<file path="src/rtl/fetch_unit_if.sv">
// Instruction-memory read port between the fetch unit (master) and memory (slave).
//   mem_req   : read request, held until acknowledged or abandoned
//   mem_addr  : read address, stable while mem_req is high
//   mem_ack   : read-complete strobe from memory
//   mem_rdata : read data, valid with mem_ack
interface fetch_unit_if;
  logic        mem_req;
  logic [15:0] mem_addr;
  logic        mem_ack;
  logic [15:0] mem_rdata;

  modport master (output mem_req, output mem_addr, input mem_ack, input mem_rdata);
  modport slave  (input mem_req, input mem_addr, output mem_ack, output mem_rdata);
endinterface

</file>
<file path="src/rtl/fetch_unit.sv">
// Fetch unit: owns the PC and IR, issues one instruction read per fetch request,
// waits up to TIMEOUT cycles for the memory ack, and flags a sticky error on timeout.
// Ports:
//   CLK, Reset            : clock, synchronous active-high reset
//   IRWrite, IorM         : fetch request pulse; only instruction accesses (IorM=0) fetch
//   PCWrite, Jcontrol     : PC update enable and source select
//   isZero, acc15         : branch qualifiers for Jcontrol 10 / 11
//   jumpTarget            : branch/jump destination (bit 0 ignored)
//   mem                   : instruction-memory read port
//   Opcode, Func, Imm     : decoded fields of IR
//   PC, busy, fetch_err   : program counter, fetch outstanding, sticky timeout flag
module fetch_unit #(
  parameter int unsigned TIMEOUT = 15
) (
  input  logic                CLK,
  input  logic                Reset,
  input  logic                IRWrite,
  input  logic                IorM,
  input  logic                PCWrite,
  input  logic [1:0]          Jcontrol,
  input  logic                isZero,
  input  logic                acc15,
  input  logic [15:0]         jumpTarget,
  fetch_unit_if.master        mem,
  output logic [3:0]          Opcode,
  output logic [2:0]          Func,
  output logic [11:0]         Imm,
  output logic [15:0]         PC,
  output logic                busy,
  output logic                fetch_err
);

  localparam int unsigned CNT_W = 4;
  localparam logic [CNT_W-1:0] CNT_LAST = CNT_W'(TIMEOUT - 1);

  localparam logic [0:0] S_IDLE = 1'b0;
  localparam logic [0:0] S_WAIT = 1'b1;

  logic [0:0]       state_q, state_nxt;
  logic [CNT_W-1:0] cnt_q, cnt_nxt;
  logic [15:0]      pc_q, pc_nxt;
  logic [15:0]      ir_q, ir_nxt;
  logic [15:0]      addr_q, addr_nxt;
  logic             req_q, req_nxt;
  logic             err_q, err_nxt;

  logic [15:0]      pc_inc;
  logic [15:0]      target;

  assign pc_inc = pc_q + 16'd2;
  assign target = jumpTarget & 16'hFFFE;

  // State and datapath registers
  always_ff @(posedge CLK) begin
    if (Reset) begin
      state_q <= S_IDLE;
      cnt_q   <= '0;
      pc_q    <= '0;
      ir_q    <= '0;
      addr_q  <= '0;
      req_q   <= 1'b0;
      err_q   <= 1'b0;
    end else begin
      state_q <= state_nxt;
      cnt_q   <= cnt_nxt;
      pc_q    <= pc_nxt;
      ir_q    <= ir_nxt;
      addr_q  <= addr_nxt;
      req_q   <= req_nxt;
      err_q   <= err_nxt;
    end
  end

  // Next-state: PC update is independent of the fetch FSM
  always_comb begin
    state_nxt = state_q;
    cnt_nxt   = cnt_q;
    pc_nxt    = pc_q;
    ir_nxt    = ir_q;
    addr_nxt  = addr_q;
    req_nxt   = req_q;
    err_nxt   = err_q;

    if (PCWrite) begin
      unique case (Jcontrol)
        2'b00:   pc_nxt = pc_inc;
        2'b01:   pc_nxt = target;
        2'b10:   pc_nxt = isZero ? target : pc_inc;
        default: pc_nxt = acc15 ? target : pc_inc;
      endcase
    end

    unique case (state_q)
      S_IDLE: begin
        // Address uses the current PC, so a same-cycle PCWrite does not affect it
        if (IRWrite && !IorM) begin
          addr_nxt  = pc_q;
          req_nxt   = 1'b1;
          cnt_nxt   = '0;
          state_nxt = S_WAIT;
        end
      end
      S_WAIT: begin
        if (mem.mem_ack) begin
          ir_nxt    = mem.mem_rdata;
          req_nxt   = 1'b0;
          state_nxt = S_IDLE;
        end else if (cnt_q == CNT_LAST) begin
          req_nxt   = 1'b0;
          err_nxt   = 1'b1;
          state_nxt = S_IDLE;
        end else begin
          cnt_nxt = cnt_q + CNT_W'(1);
        end
      end
      default: begin
        req_nxt   = 1'b0;
        state_nxt = S_IDLE;
      end
    endcase
  end

  assign mem.mem_req  = req_q;
  assign mem.mem_addr = addr_q;
  assign busy         = req_q;
  assign fetch_err    = err_q;
  assign PC           = pc_q;
  assign Opcode       = ir_q[15:12];
  assign Func         = ir_q[2:0];
  assign Imm          = ir_q[11:0];

endmodule

</file>
<file path="src/flat_wrapper.sv">
// flat-port wrapper written by rule: the top's interface ports become plain ports
module fetch_unit_flat 
#(
  parameter int unsigned TIMEOUT = 15
)
  (CLK, Reset, IRWrite, IorM, PCWrite, Jcontrol, isZero, acc15, jumpTarget, Opcode, Func, Imm, PC, busy, fetch_err, mem_mem_req, mem_mem_addr, mem_mem_ack, mem_mem_rdata);
  fetch_unit_if mem_i ();
  input  logic CLK;
  input  logic Reset;
  input  logic IRWrite;
  input  logic IorM;
  input  logic PCWrite;
  input  logic [1:0] Jcontrol;
  input  logic isZero;
  input  logic acc15;
  input  logic [15:0] jumpTarget;
  output logic [3:0] Opcode;
  output logic [2:0] Func;
  output logic [11:0] Imm;
  output logic [15:0] PC;
  output logic busy;
  output logic fetch_err;
  output wire logic [$bits(mem_i.mem_req)-1:0] mem_mem_req;
  output wire logic [$bits(mem_i.mem_addr)-1:0] mem_mem_addr;
  input wire logic [$bits(mem_i.mem_ack)-1:0] mem_mem_ack;
  input wire logic [$bits(mem_i.mem_rdata)-1:0] mem_mem_rdata;
  assign mem_mem_req = mem_i.mem_req;
  assign mem_mem_addr = mem_i.mem_addr;
  assign mem_i.mem_ack = mem_mem_ack;
  assign mem_i.mem_rdata = mem_mem_rdata;
  fetch_unit #(.TIMEOUT(TIMEOUT)) u_core (.CLK(CLK), .Reset(Reset), .IRWrite(IRWrite), .IorM(IorM), .PCWrite(PCWrite), .Jcontrol(Jcontrol), .isZero(isZero), .acc15(acc15), .jumpTarget(jumpTarget), .mem(mem_i), .Opcode(Opcode), .Func(Func), .Imm(Imm), .PC(PC), .busy(busy), .fetch_err(fetch_err));
endmodule
</file>
<file path="config.mk">
export PLATFORM = ihp-sg13g2
export DESIGN_NAME = fetch_unit_flat
export DESIGN_NICKNAME = d
export VERILOG_FILES = /design/src/rtl/fetch_unit_if.sv /design/src/rtl/fetch_unit.sv /design/src/flat_wrapper.sv
export SDC_FILE = /design/constraint.sdc
export NUM_CORES = 1
export LEC_CHECK = 0
export BUFFER_PORTS_ARGS = -buffer_cell sg13g2_buf_2
export CAP_MARGIN = 20
export CORE_MARGIN = 24
export CORE_UTILIZATION = 55
export DETAILED_ROUTE_END_ITERATION = 7
export PLACE_DENSITY_LB_ADDON = 0.08
export REMOVE_ABC_BUFFERS = 1
export SKIP_LAST_GASP = 1
export SLEW_MARGIN = 20
export SYNTH_ARGS = -nofsm -noshare
export SYNTH_HDL_FRONTEND = slang
export SYNTH_SLANG_ARGS = --single-unit
</file>
<file path="constraint.sdc">
create_clock -name CLK -period 2.8 [get_ports CLK]
set_input_delay 0.56 -clock CLK [delete_from_list [all_inputs] [get_ports CLK]]
set_output_delay 0.56 -clock CLK [all_outputs]
set_load 0.03 [all_outputs]
</file>
; ---- Word-level counts from Yosys, hierarchy flattened
; Index checks and enable logic that the tools add are counted.
[word_totals]
ff_bits = 55
output_inout_bits = 54
elab_cells = 41
[op_classes]
add_sub_neg = 2
n_eq_ne = 7
n_mux = 15
bitwise_logic = 2
n_reduce_logical = 8
[ops]
columns = op, n
row1 = 16-bit case mux with 3 select lines, 1
row2 = 16-bit 2-to-1 mux, 2
row3 = 16-bit by 2-bit adder with 16-bit output (second input constant), 1
row4 = 4-bit 2-to-1 mux, 3
row5 = 4-bit case mux with 2 select lines, 1
row6 = 1-bit 2-to-1 mux, 6
row7 = 2-bit AND reduction, 3
row8 = 3-bit AND reduction, 2
row9 = 4-bit by 1-bit adder with 4-bit output (second input constant), 1
row10 = 4-bit equality test (second input constant), 1
row11 = 2-bit inequality test (second input constant), 2
row12 = 1-bit case mux with 2 select lines, 2
row13 = 3-bit inequality test (second input constant), 1
row14 = 2-bit by 1-bit equality test with 1-bit output (second input constant), 1
row15 = 2-bit equality test (second input constant), 1
row16 = 2-bit zero test, 1
row17 = 2-bit by 1-bit inequality test with 1-bit output (second input constant), 1
row18 = 1-bit inverter, 2
row19 = 1-bit logical AND, 1
row20 = 1-bit zero test, 1

; ---- Longest topological paths before layout
; Gate-level depths: netlist of the first run.
[logic_depth]
ltp_word = 4
ltp_mapped = 7
mapped_depth_nobuf = 5

; ---- Least setup slack after synthesis of the first run
; Ideal clock, no wire load.
[synth_timing]
path_type = input to register
start = input port acc15
end = register u_core.pc_q[10], in the netlist u_core.PC[10]
setup_ps = 129
t_arrival_ps = 1239
t_required_ps = 2671
setup_slack_ps = 1432
path_stages = 7
path_buffers = 2
path_cell_list = nand3b_1 and2_1 buf_1 buf_2 o21ai_1 nand3b_1 o21ai_1
[synth_via]
elab_chain_cells = 2
[synth_lines]
columns = element, line
row1 = from (decl), flat_wrapper.sv:15  ; input logic acc15;
row2 = 16-bit 2-to-1 mux, fetch_unit.sv:89  ; default: pc_nxt = acc15 ? target : pc_inc;
row3 = 16-bit case mux with 3 select lines, fetch_unit.sv:85  ; unique case (Jcontrol)
row4 = to (signal assigned), fetch_unit.sv:66  ; pc_q <= pc_nxt;
row5 = to (decl), fetch_unit.sv:41  ; logic [15:0] pc_q, pc_nxt;
; Every way passes these cells.
; A chain may end at the register's enable or synchronous reset.

; ---- Final worst setup path of the first run
[layout_timing]
start = input port acc15
end = register u_core.pc_q[12], in the netlist u_core.PC[12]
; Same word-level chain as after synthesis.

==> results of run 1 <==
==> kinds of logic (layout without fill, tap and decap cells) <==
| kind of cell | Yosys count | after routing | synth area share [%] |
|---|---|---|---|
| buf+inv | 33 | 133 | 5.11 |
| compound gates | 81 | 81 | 16.0 |
| mux | 4 | 4 | 1.48 |
| flops | 53 | 53 | 53.0 |
| other cells | 2 | 55 | 0.296 |
| xor+xnor | 3 | 3 | 0.889 |
| simple gates | 136 | 136 | 23.3 |
==> power breakdown <==
group,switching (mW),internal [mW]
Clock,0.166,0.122
Combinational,0.0929,0.0558
Sequential,0.0162,1.05
==> routing by layer <==
metal	track usage (%)	vias to the layer above
Metal3	11.1	41
Metal5	0	-
Metal2	18.4	1122
Metal1	-	1339
Metal4	0	0
==> worst min-delay path, delay by kind of cell (launching register included) <==
family	cells	cell delay [ns]
DFF	1	0.18
AOI/OAI and AO/OA	1	0.05
and+or+nand+nor	1	0.03
==> worst max path at each step <==
| stage | from | to | slack, ns | cells after the start |
|---|---|---|---|---|
| after floorplan | isZero | u_core.PC[5] | 1.39 | 5 |
| after global placement | Jcontrol[1] | u_core.PC[15] | 1.14 | 8 |
| after detailed placement | acc15 | u_core.PC[12] | 1.10 | 8 |
| after CTS | acc15 | u_core.PC[12] | 1.35 | 8 |
| after global routing | acc15 | u_core.PC[12] | 1.27 | 8 |
| final | acc15 | u_core.PC[12] | 1.34 | 8 |
==> registers in the layout, indices dropped and copies added, names as in the netlist <==
signal	flops
u_core.PC	15
u_core.cnt_q	4
u_core.busy	1
u_core.state_q	1
u_core.ir_q	16
u_core.mem.mem_addr	15
u_core.fetch_err	1
==> stage by stage <==
step	instance area, um^2	std cells	power (mW)
2_1_floorplan	5070	338	1.16
3_3_place_gp	6070	453	1.23
3_5_place_dp	6070	453	1.23
4_1_cts	6210	465	1.51
5_1_grt	6210	465	1.56
6_report	6210	465	1.50
==> final cells by class <==
cell class	count	area [um^2]	area share [%]
clock inverter	3	16.3	0.263
inverter	6	32.7	0.526
multi-input combinational	224	2040	32.8
clock buffer	9	131	2.10
sequential	53	2600	41.8
tie	55	399	6.42
timing repair buffer	115	1000	16.1
==> cells in the mapped netlist, types with 2 or more instances <==
cell,number
nand2b_1,4
buf_1,23
nand4_1,3
nor2_1,14
nand3_1,6
nor4_1,3
and4_1,2
a22oi_1,7
a21o_1,5
nor3_1,7
o21ai_1,20
mux2_1,4
nand3b_1,4
dfrbpq_1,53
inv_1,6
a21oi_1,46
and3_1,3
xor2_1,3
and2_1,11
buf_2,3
nand2_1,74
==> impl_metrics.py, run 1 <==
metrics = {
    "timing": {
        "fin_ws_ns": 1.34,
        "finalHoldViolCount": 0,
        "period_needed_ns": 1.46,
        "relSlewSlack_pct": 86.6,
        "drv_fanout": 0,
        "fmax_ghz": 0.685,
        "finalMaxSlewViolations": 0,
        "rsz0062_at_grt": "false",
        "worstMarginPinSlew_ns": 0.335,
        "fin_crit_sh_pct": 52.2,
        "setup_tns_ns": 0,
        "skew_ns": 0.00526,
        "whs_ns": 0.302,
        "setup_viol": 0,
    },
    "clock_network": {
        "cts_root_buf": "buf_4",
        "htreeDepth": 3,
        "cts_tree": "built",
        "ctsHoldBuffers": 0,
        "path_clk_slew_ns": 0.05,
        "clockBufferDepth": 2,
        "cts_buffers": 9,
        "clock_sinks": 53,
        "cts_resized": 0,
        "cts_setup_buffers": 0,
        "clk_latency_ns": 0.24,
    },
    "worst_setup_path": {
        "path_max_fanout": 8,
        "critical-path-top-delay-family": "simple AND/OR/NAND/NOR gates",
        "slowest_stage": "nor4_1",
        "path_class": "in -> reg",
        "r2r-start": "u_core.PC[1]",
        "max_stage_delay_ns": 0.18,
        "cp-end-kind": "flip-flop",
        "r2r-end": "u_core.PC[12]",
        "r2r_setup_slack_ns": 1.45,
        "cp_common_cell": "buf_1",
        "crit_chain": "buf_2, nand3b_1, and2_1, buf_1, buf_1, nor4_1, o21ai_1, a21oi_1",
        "critPathRequiredTime_ns": 2.91,
        "reg2reg_depth": 5,
        "critPathArrivalTime_ns": 1.57,
        "start_kind": "input port",
        "cp_num_buf_inv": 3,
    },
    "global_route": {
        "grt_pass1_vias": 2433,
        "antenna_found_initial": 0,
        "grt_pass1_wl_um": 15900,
        "grt_overflow": 0,
        "grt_max_degree": 9,
        "grt_use_total_pct": 7.16,
    },
    "cells_and_area": {
        "area_growth_pct": 26.9,
        "mostFrequentLayoutCell": "buf_2",
        "antennaDiodeCount": 0,
        "nNetsFinal": 506,
        "fillCellCount": 401,
        "fin_util_pct": 72.8,
        "drive_above_1_share_pct": 22.8,
        "layout_common_cells": "92 x buf_2, 74 x nand2_1, 53 x dfrbpq_1, 53 x tiehi, 46 x a21oi_1",
    },
    "floorplan": {
        "tapCellCount": 0,
        "fp.dieW_um": 142,
        "rows": 24,
        "die_y_um": 142,
        "initial_core_util_pct": 57.4,
        "die-area_um2": 20300,
        "io_pins": 96,
        "core_um2": 8530,
    },
    "synth": {
        "synthCells": 312,
        "yosys.cell_types.count": 32,
        "yosys_warnings": 1,
        "synth_top_area_share_pct": 53.0,
        "synth.area.top_cells": "dfrbpq_1 53%, nand2_1 11%, a21oi_1 8.5%",
        "yosys_register_bits": 53,
        "netlist_area_um2": 4900,
        "ys_seq_area_share_pct": 53.0,
        "synth_area_leader_cell": "dfrbpq_1",
        "avgSynthCellArea_um2": 15.7,
        "synthFlopType": "dfrbpq_1",
    },
    "place": {
        "hpwl_um": 8690,
        "port_buffers": 92,
        "place_ws_ns": 1.10,
        "gp_congestion": 0.534,
    },
    "drt": {
        "wl_per_cell_um": 23.0,
        "wl_metal4_um": 179,
        "post-route-drc-count": 0,
        "wirelength_metal2_um": 5540,
        "drt_iter0_markers": 144,
        "viasPerCell": 5.38,
        "metal3_length_um": 4960,
        "drt-total-wl_um": 10700,
        "vias": 2502,
        "drt.antenna.violating_nets": 0,
        "drt_first_pass_iters": 4,
        "highest_layer": "Metal4",
    },
    "min_path": {
        "hp-class": "reg -> reg",
        "holdPathEnd": "u_core.ir_q[7]",
        "hp-start": "u_core.ir_q[7]",
        "whs_path_depth": 2,
    },
    "power_and_ir_drop": {
        "irDropWorstVdd_mv": 1.58,
        "leakagePower_nw": 176,
        "p_per_area_nw_per_um2": 242,
    },
    "run": {
        "max_cap_violations": 0,
    },
    "status": {
        "status": "complete, no violations",
    },
}
(Power assumes the default switching activity.)
==> inputs of run 2 (changes only) <==
--- a/config.mk
+++ b/config.mk
@@ -8,7 +8,7 @@
 export BUFFER_PORTS_ARGS = -buffer_cell sg13g2_buf_2
 export CAP_MARGIN = 20
 export CORE_MARGIN = 24
-export CORE_UTILIZATION = 55
+export CORE_UTILIZATION = 52
 export DETAILED_ROUTE_END_ITERATION = 7
 export PLACE_DENSITY_LB_ADDON = 0.08
 export REMOVE_ABC_BUFFERS = 1
==> constraint.sdc (replaced) <==
create_clock -name CLK -period 1.48 [get_ports CLK]
set_input_delay 0.296 -clock CLK [delete_from_list [all_inputs] [get_ports CLK]]
set_output_delay 0.296 -clock CLK [all_outputs]
set_load 0.03 [all_outputs]
==> run 2 against run 1 <==
Effect of this change: count of clock-buffer cells in the layout unchanged; first-iteration DRC count grew 10%; clock power rose by 85%; setup slack got worse by 1.1 ns; critical path depth down 3; critical endpoint is now u_core.PC[14]; via count is 0.12% higher; cell area rose by 1.2%; global-route usage fell by 0.29 points; non-clock buffer count increased by 8; die area is 3.8% higher; largest power group unchanged; clock skew up 0.0016 ns; combinational power is 95% higher.
==> impl_metrics.py, run 2 (synthesis gave the netlist of run 1 again) <==
metrics = {
    "status": {
        "status": "complete, no violations",
    },
    "clock_network": {
        "cts_tree": "built",
        "htreeDepth": 3,
        "cts_buffers": 9,
        "cts_root_buf": "buf_4",
        "clock_sinks": 53,
        "clk_latency_ns": 0.23,
        "cts_resized": 0,
        "path_clk_slew_ns": 0.05,
        "clockBufferDepth": 2,
        "cts_setup_buffers": 0,
        "ctsHoldBuffers": 0,
    },
    "timing": {
        "fmax_ghz": 0.830,
        "finalHoldViolCount": 0,
        "skew_ns": 0.00689,
        "rsz0062_at_grt": "false",
        "setup_tns_ns": 0,
        "finalMaxSlewViolations": 0,
        "fin_crit_sh_pct": 81.4,
        "drv_fanout": 0,
        "worstMarginPinSlew_ns": 0.218,
        "setup_viol": 0,
        "whs_ns": 0.234,
        "relSlewSlack_pct": 91.3,
        "period_needed_ns": 1.20,
        "fin_ws_ns": 0.275,
    },
    "cells_and_area": {
        "mostFrequentLayoutCell": "buf_2",
        "finalInstanceArea_um2": 6290,
        "largest_register_ffs": 16,
        "regMostFlops": "u_core.ir_q",
        "layout_common_cells": "93 x buf_2, 74 x nand2_1, 53 x dfrbpq_1, 53 x tiehi, 46 x a21oi_1",
        "drive_above_1_share_pct": 22.8,
        "area_growth_pct": 28.4,
        "nNetsFinal": 514,
        "antennaDiodeCount": 0,
        "fillCellCount": 479,
    },
    "place": {
        "gp_congestion": 0.557,
        "placed_area_um2": 6140,
        "place_ws_ns": 0.205,
        "port_buffers": 92,
        "hpwl_um": 8730,
    },
    "worst_setup_path": {
        "cp_num_buf_inv": 0,
        "max_stage_delay_ns": 0.27,
        "critPathArrivalTime_ns": 1.32,
        "r2r-start": "u_core.PC[2]",
        "critPathRequiredTime_ns": 1.59,
        "slowest_stage": "and4_1",
        "r2r_setup_slack_ns": 0.28,
        "critical-path-top-delay-family": "simple AND/OR/NAND/NOR gates",
        "crit_chain": "and3_1, and4_1, nand4_1, a21o_1, a21oi_1",
        "path_max_fanout": 7,
        "cp-end-kind": "flip-flop",
        "start_kind": "flip-flop",
        "reg2reg_depth": 5,
        "path_class": "reg -> reg",
        "r2r-end": "u_core.PC[14]",
    },
    "drt": {
        "drt.antenna.violating_nets": 0,
        "post-route-drc-count": 0,
        "wl_metal4_um": 201,
        "wl_per_cell_um": 22.5,
        "drt-total-wl_um": 10600,
        "drt_iter0_markers": 159,
        "viasPerCell": 5.30,
        "metal3_length_um": 4880,
        "wirelength_metal2_um": 5540,
        "vias": 2505,
        "drt_first_pass_iters": 4,
    },
    "global_route": {
        "antenna_found_initial": 0,
        "grt_max_degree": 9,
        "grt_pass1_vias": 2559,
        "grt_pass1_wl_um": 16600,
        "grt_use_total_pct": 6.87,
        "grt_overflow": 0,
    },
    "power_and_ir_drop": {
        "irDropWorstVdd_mv": 6.61,
        "p_per_area_nw_per_um2": 452,
        "leakagePower_nw": 206,
    },
    "min_path": {
        "hp-class": "in -> reg",
        "holdPathEnd": "u_core.PC[14]",
        "whs_path_depth": 2,
        "hp-start": "Reset",
    },
    "floorplan": {
        "initial_core_util_pct": 53.5,
        "rows": 25,
        "io_pins": 96,
        "die-area_um2": 21000,
        "die_y_um": 145,
        "tapCellCount": 0,
        "fp.dieW_um": 145,
        "core_um2": 9160,
    },
    "run": {
        "max_cap_violations": 0,
    },
}
run 2: power by group:
group,internal (mW),switching [mW]
clock network,0.230,0.303
logic,0.113,0.177
registers,1.99,0.0298
run 2: worst max-delay path by stage:
stage | end | slack (ns) | cells past startpoint | from
3_5_place_dp | u_core.PC[10] | 0.21 | 8 | acc15
2_1_floorplan | u_core.PC[13] | 0.27 | 5 | u_core.PC[2]
3_3_place_gp | u_core.PC[2] | 0.25 | 7 | Jcontrol[1]
4_1_cts | u_core.PC[14] | 0.27 | 5 | u_core.PC[2]
6_report | u_core.PC[14] | 0.28 | 5 | u_core.PC[2]
5_1_grt | u_core.PC[12] | 0.15 | 6 | u_core.PC[2]
run 2: area by class of cell:
class / count / area [um^2] / area share (%)
Clock inverter: 3 / 16.3 / 0.260
Multi-Input combinational cell: 224 / 2040 / 32.4
Clock buffer: 9 / 131 / 2.08
Inverter: 6 / 32.7 / 0.519
Timing Repair Buffer: 123 / 1080 / 17.1
Tie cell: 55 / 399 / 6.35
Sequential cell: 53 / 2600 / 41.3
run 2: metrics by stage:
step                      power (mW)  util, %  std cells
after floorplan                 2.19        -        338
after global placement          2.33     67.0        461
after detailed placement        2.34     67.0        461
after CTS                       2.87     68.7        473
after global routing            2.95     68.7        473
final                           2.84     68.7        473
run 2: routing by layer:
layer   GRT usage [%]  vias to the layer above  share of wire [%]
Metal2           17.4                     1095                 52
Metal3           10.8                       48                 46
Metal5              0                        -                  0
Metal1              -                     1362                  -
Metal4              0                        0                1.9
==> inputs of run 3 (changes only) <==
==> constraint.sdc (replaced) <==
create_clock -name CLK -period 1.25 [get_ports CLK]
set_input_delay 0.25 -clock CLK [delete_from_list [all_inputs] [get_ports CLK]]
set_output_delay 0.25 -clock CLK [all_outputs]
set_load 0.03 [all_outputs]
==> run 3 against run 2 <==
Effect of this change: sequential cell count is the same; cell area grew 1.1%; count of clock-buffer cells in the layout is the same; hold slack lost 0.046 ns; die area is the same; via count grew 0.20%; critical path depth is the same.
==> impl_metrics.py, run 3 (synthesis gave the netlist of run 1 again) <==
metrics = {
    "status": {
        "status": "complete, no violations",
    },
    "place": {
        "port_buffers": 92,
        "dp.cells": 466,
        "hpwl_um": 8830,
        "gp_congestion": 0.549,
    },
    "clock_network": {
        "cts_root_buf": "buf_4",
        "clockBufferDepth": 2,
        "htreeDepth": 3,
        "ctsHoldBuffers": 0,
        "clk_latency_ns": 0.24,
        "path_clk_slew_ns": 0.05,
        "cts_tree": "built",
        "clock_sinks": 53,
        "cts_resized": 0,
        "cts_setup_buffers": 0,
        "cts_buffers": 9,
    },
    "worst_setup_path": {
        "r2r-end": "u_core.PC[14]",
        "reg2reg_depth": 5,
        "crit_start": "u_core.PC[3]",
        "critPathRequiredTime_ns": 1.36,
        "r2r-start": "u_core.PC[3]",
        "path_max_fanout": 6,
        "critPathArrivalTime_ns": 1.28,
        "start_kind": "flip-flop",
        "path_class": "reg -> reg",
        "cp-end-kind": "flip-flop",
        "r2r_setup_slack_ns": 0.08,
    },
    "drt": {
        "drt_iter0_markers": 94,
        "drt_first_pass_iters": 4,
        "wl_metal4_um": 130,
        "drt-total-wl_um": 10700,
        "highest_layer": "Metal4",
        "wirelength_metal2_um": 5610,
        "vias": 2510,
        "wl_per_cell_um": 22.3,
        "drt.antenna.violating_nets": 0,
        "metal3_length_um": 4940,
        "post-route-drc-count": 0,
        "viasPerCell": 5.25,
    },
    "timing": {
        "setup_tns_ns": 0,
        "drv_fanout": 0,
        "rsz0062_at_grt": "false",
        "fmax_ghz": 0.854,
        "relSlewSlack_pct": 92.1,
        "finalMaxSlewViolations": 0,
        "fin_crit_sh_pct": 93.7,
        "period_needed_ns": 1.17,
        "worstMarginPinSlew_ns": 0.198,
        "finalHoldViolCount": 0,
        "skew_ns": 0.00835,
        "setup_viol": 0,
    },
    "floorplan": {
        "initial_core_util_pct": 53.5,
        "die_y_um": 145,
        "fp.dieW_um": 145,
        "rows": 25,
        "die-area_um2": 21000,
        "io_pins": 96,
        "core_um2": 9160,
        "tapCellCount": 0,
    },
    "global_route": {
        "antenna_found_initial": 0,
        "grt_max_degree": 9,
        "grt_pass1_vias": 2534,
        "grt_use_total_pct": 6.86,
        "grt_overflow": 0,
        "grt_pass1_wl_um": 16500,
    },
    "cells_and_area": {
        "layout_common_cells": "93 x buf_2, 74 x nand2_1, 53 x dfrbpq_1, 53 x tiehi, 46 x a21oi_1",
        "instances_no_fill": 478,
        "antennaDiodeCount": 0,
        "nNetsFinal": 519,
        "fin_util_pct": 69.4,
        "largest_register_ffs": 16,
        "mostFrequentLayoutCell": "buf_2",
        "area_growth_pct": 29.8,
        "regMostFlops": "u_core.ir_q",
        "drive_above_1_share_pct": 23.0,
    },
    "run": {
        "max_cap_violations": 0,
    },
    "power_and_ir_drop": {
        "irDropWorstVdd_mv": 5.88,
        "total_power_mw": 3.38,
        "leakagePower_nw": 199,
        "p_per_area_nw_per_um2": 532,
    },
    "min_path": {
        "hp-start": "mem_mem_rdata[3]",
        "hp-class": "in -> reg",
        "holdPathEnd": "u_core.ir_q[3]",
        "whs_path_depth": 3,
    },
}
run 3: critical path, cell delays in order, from the launching register on:
cell and delay (ns):
dfrbpq_1 0.25, and3_1 0.20, and4_1 0.27, nand4_1 0.14, a21o_1 0.14, a21oi_1 0.06
run 3: worst max-delay path by stage:
stage | to | slack (ns) | cells after the start
finish | u_core.PC[14] | 0.08 | 5
global route | u_core.PC[14] | 0.008 | 5
CTS | u_core.PC[14] | 0.08 | 5
detailed placement | u_core.PC[7] | 0.07 | 8
global placement | u_core.PC[8] | 0.11 | 8
floorplan | u_core.PC[13] | 0.04 | 5
run 3: cell type report:
cell class / count / area (um^2)
Fill cell: 477 / 2800
Sequential cell: 53 / 2600
Multi-Input combinational cell: 224 / 2040
Timing Repair Buffer: 128 / 1150
Tie cell: 55 / 399
Clock buffer: 9 / 131
Inverter: 6 / 32.7
Clock inverter: 3 / 16.3
run 3: through the flow:
stage	cell area (um^2)	setup WS, ns	hold WS (ns)
final	6360	0.0791	0.188
after global routing	6360	0.00759	0.170
after CTS	6360	0.0846	0.179
after detailed placement	6210	0.0735	0.290
after global placement	6210	0.109	0.284
after floorplan	5070	0.0366	0.300
run 3: routing by layer:
metal   vias to the layer above  track usage, %
Metal4                        0               0
Metal1                     1370               -
Metal5                        -               0
Metal2                     1105            17.1
Metal3                       35            11.0
run 3: report_power, final:
group | internal [mW] | switching, mW | total [mW]
Combinational | 0.143 | 0.221 | 0.364
Sequential | 2.36 | 0.0279 | 2.38
Clock | 0.273 | 0.362 | 0.635
Total | 2.77 | 0.611 | 3.38
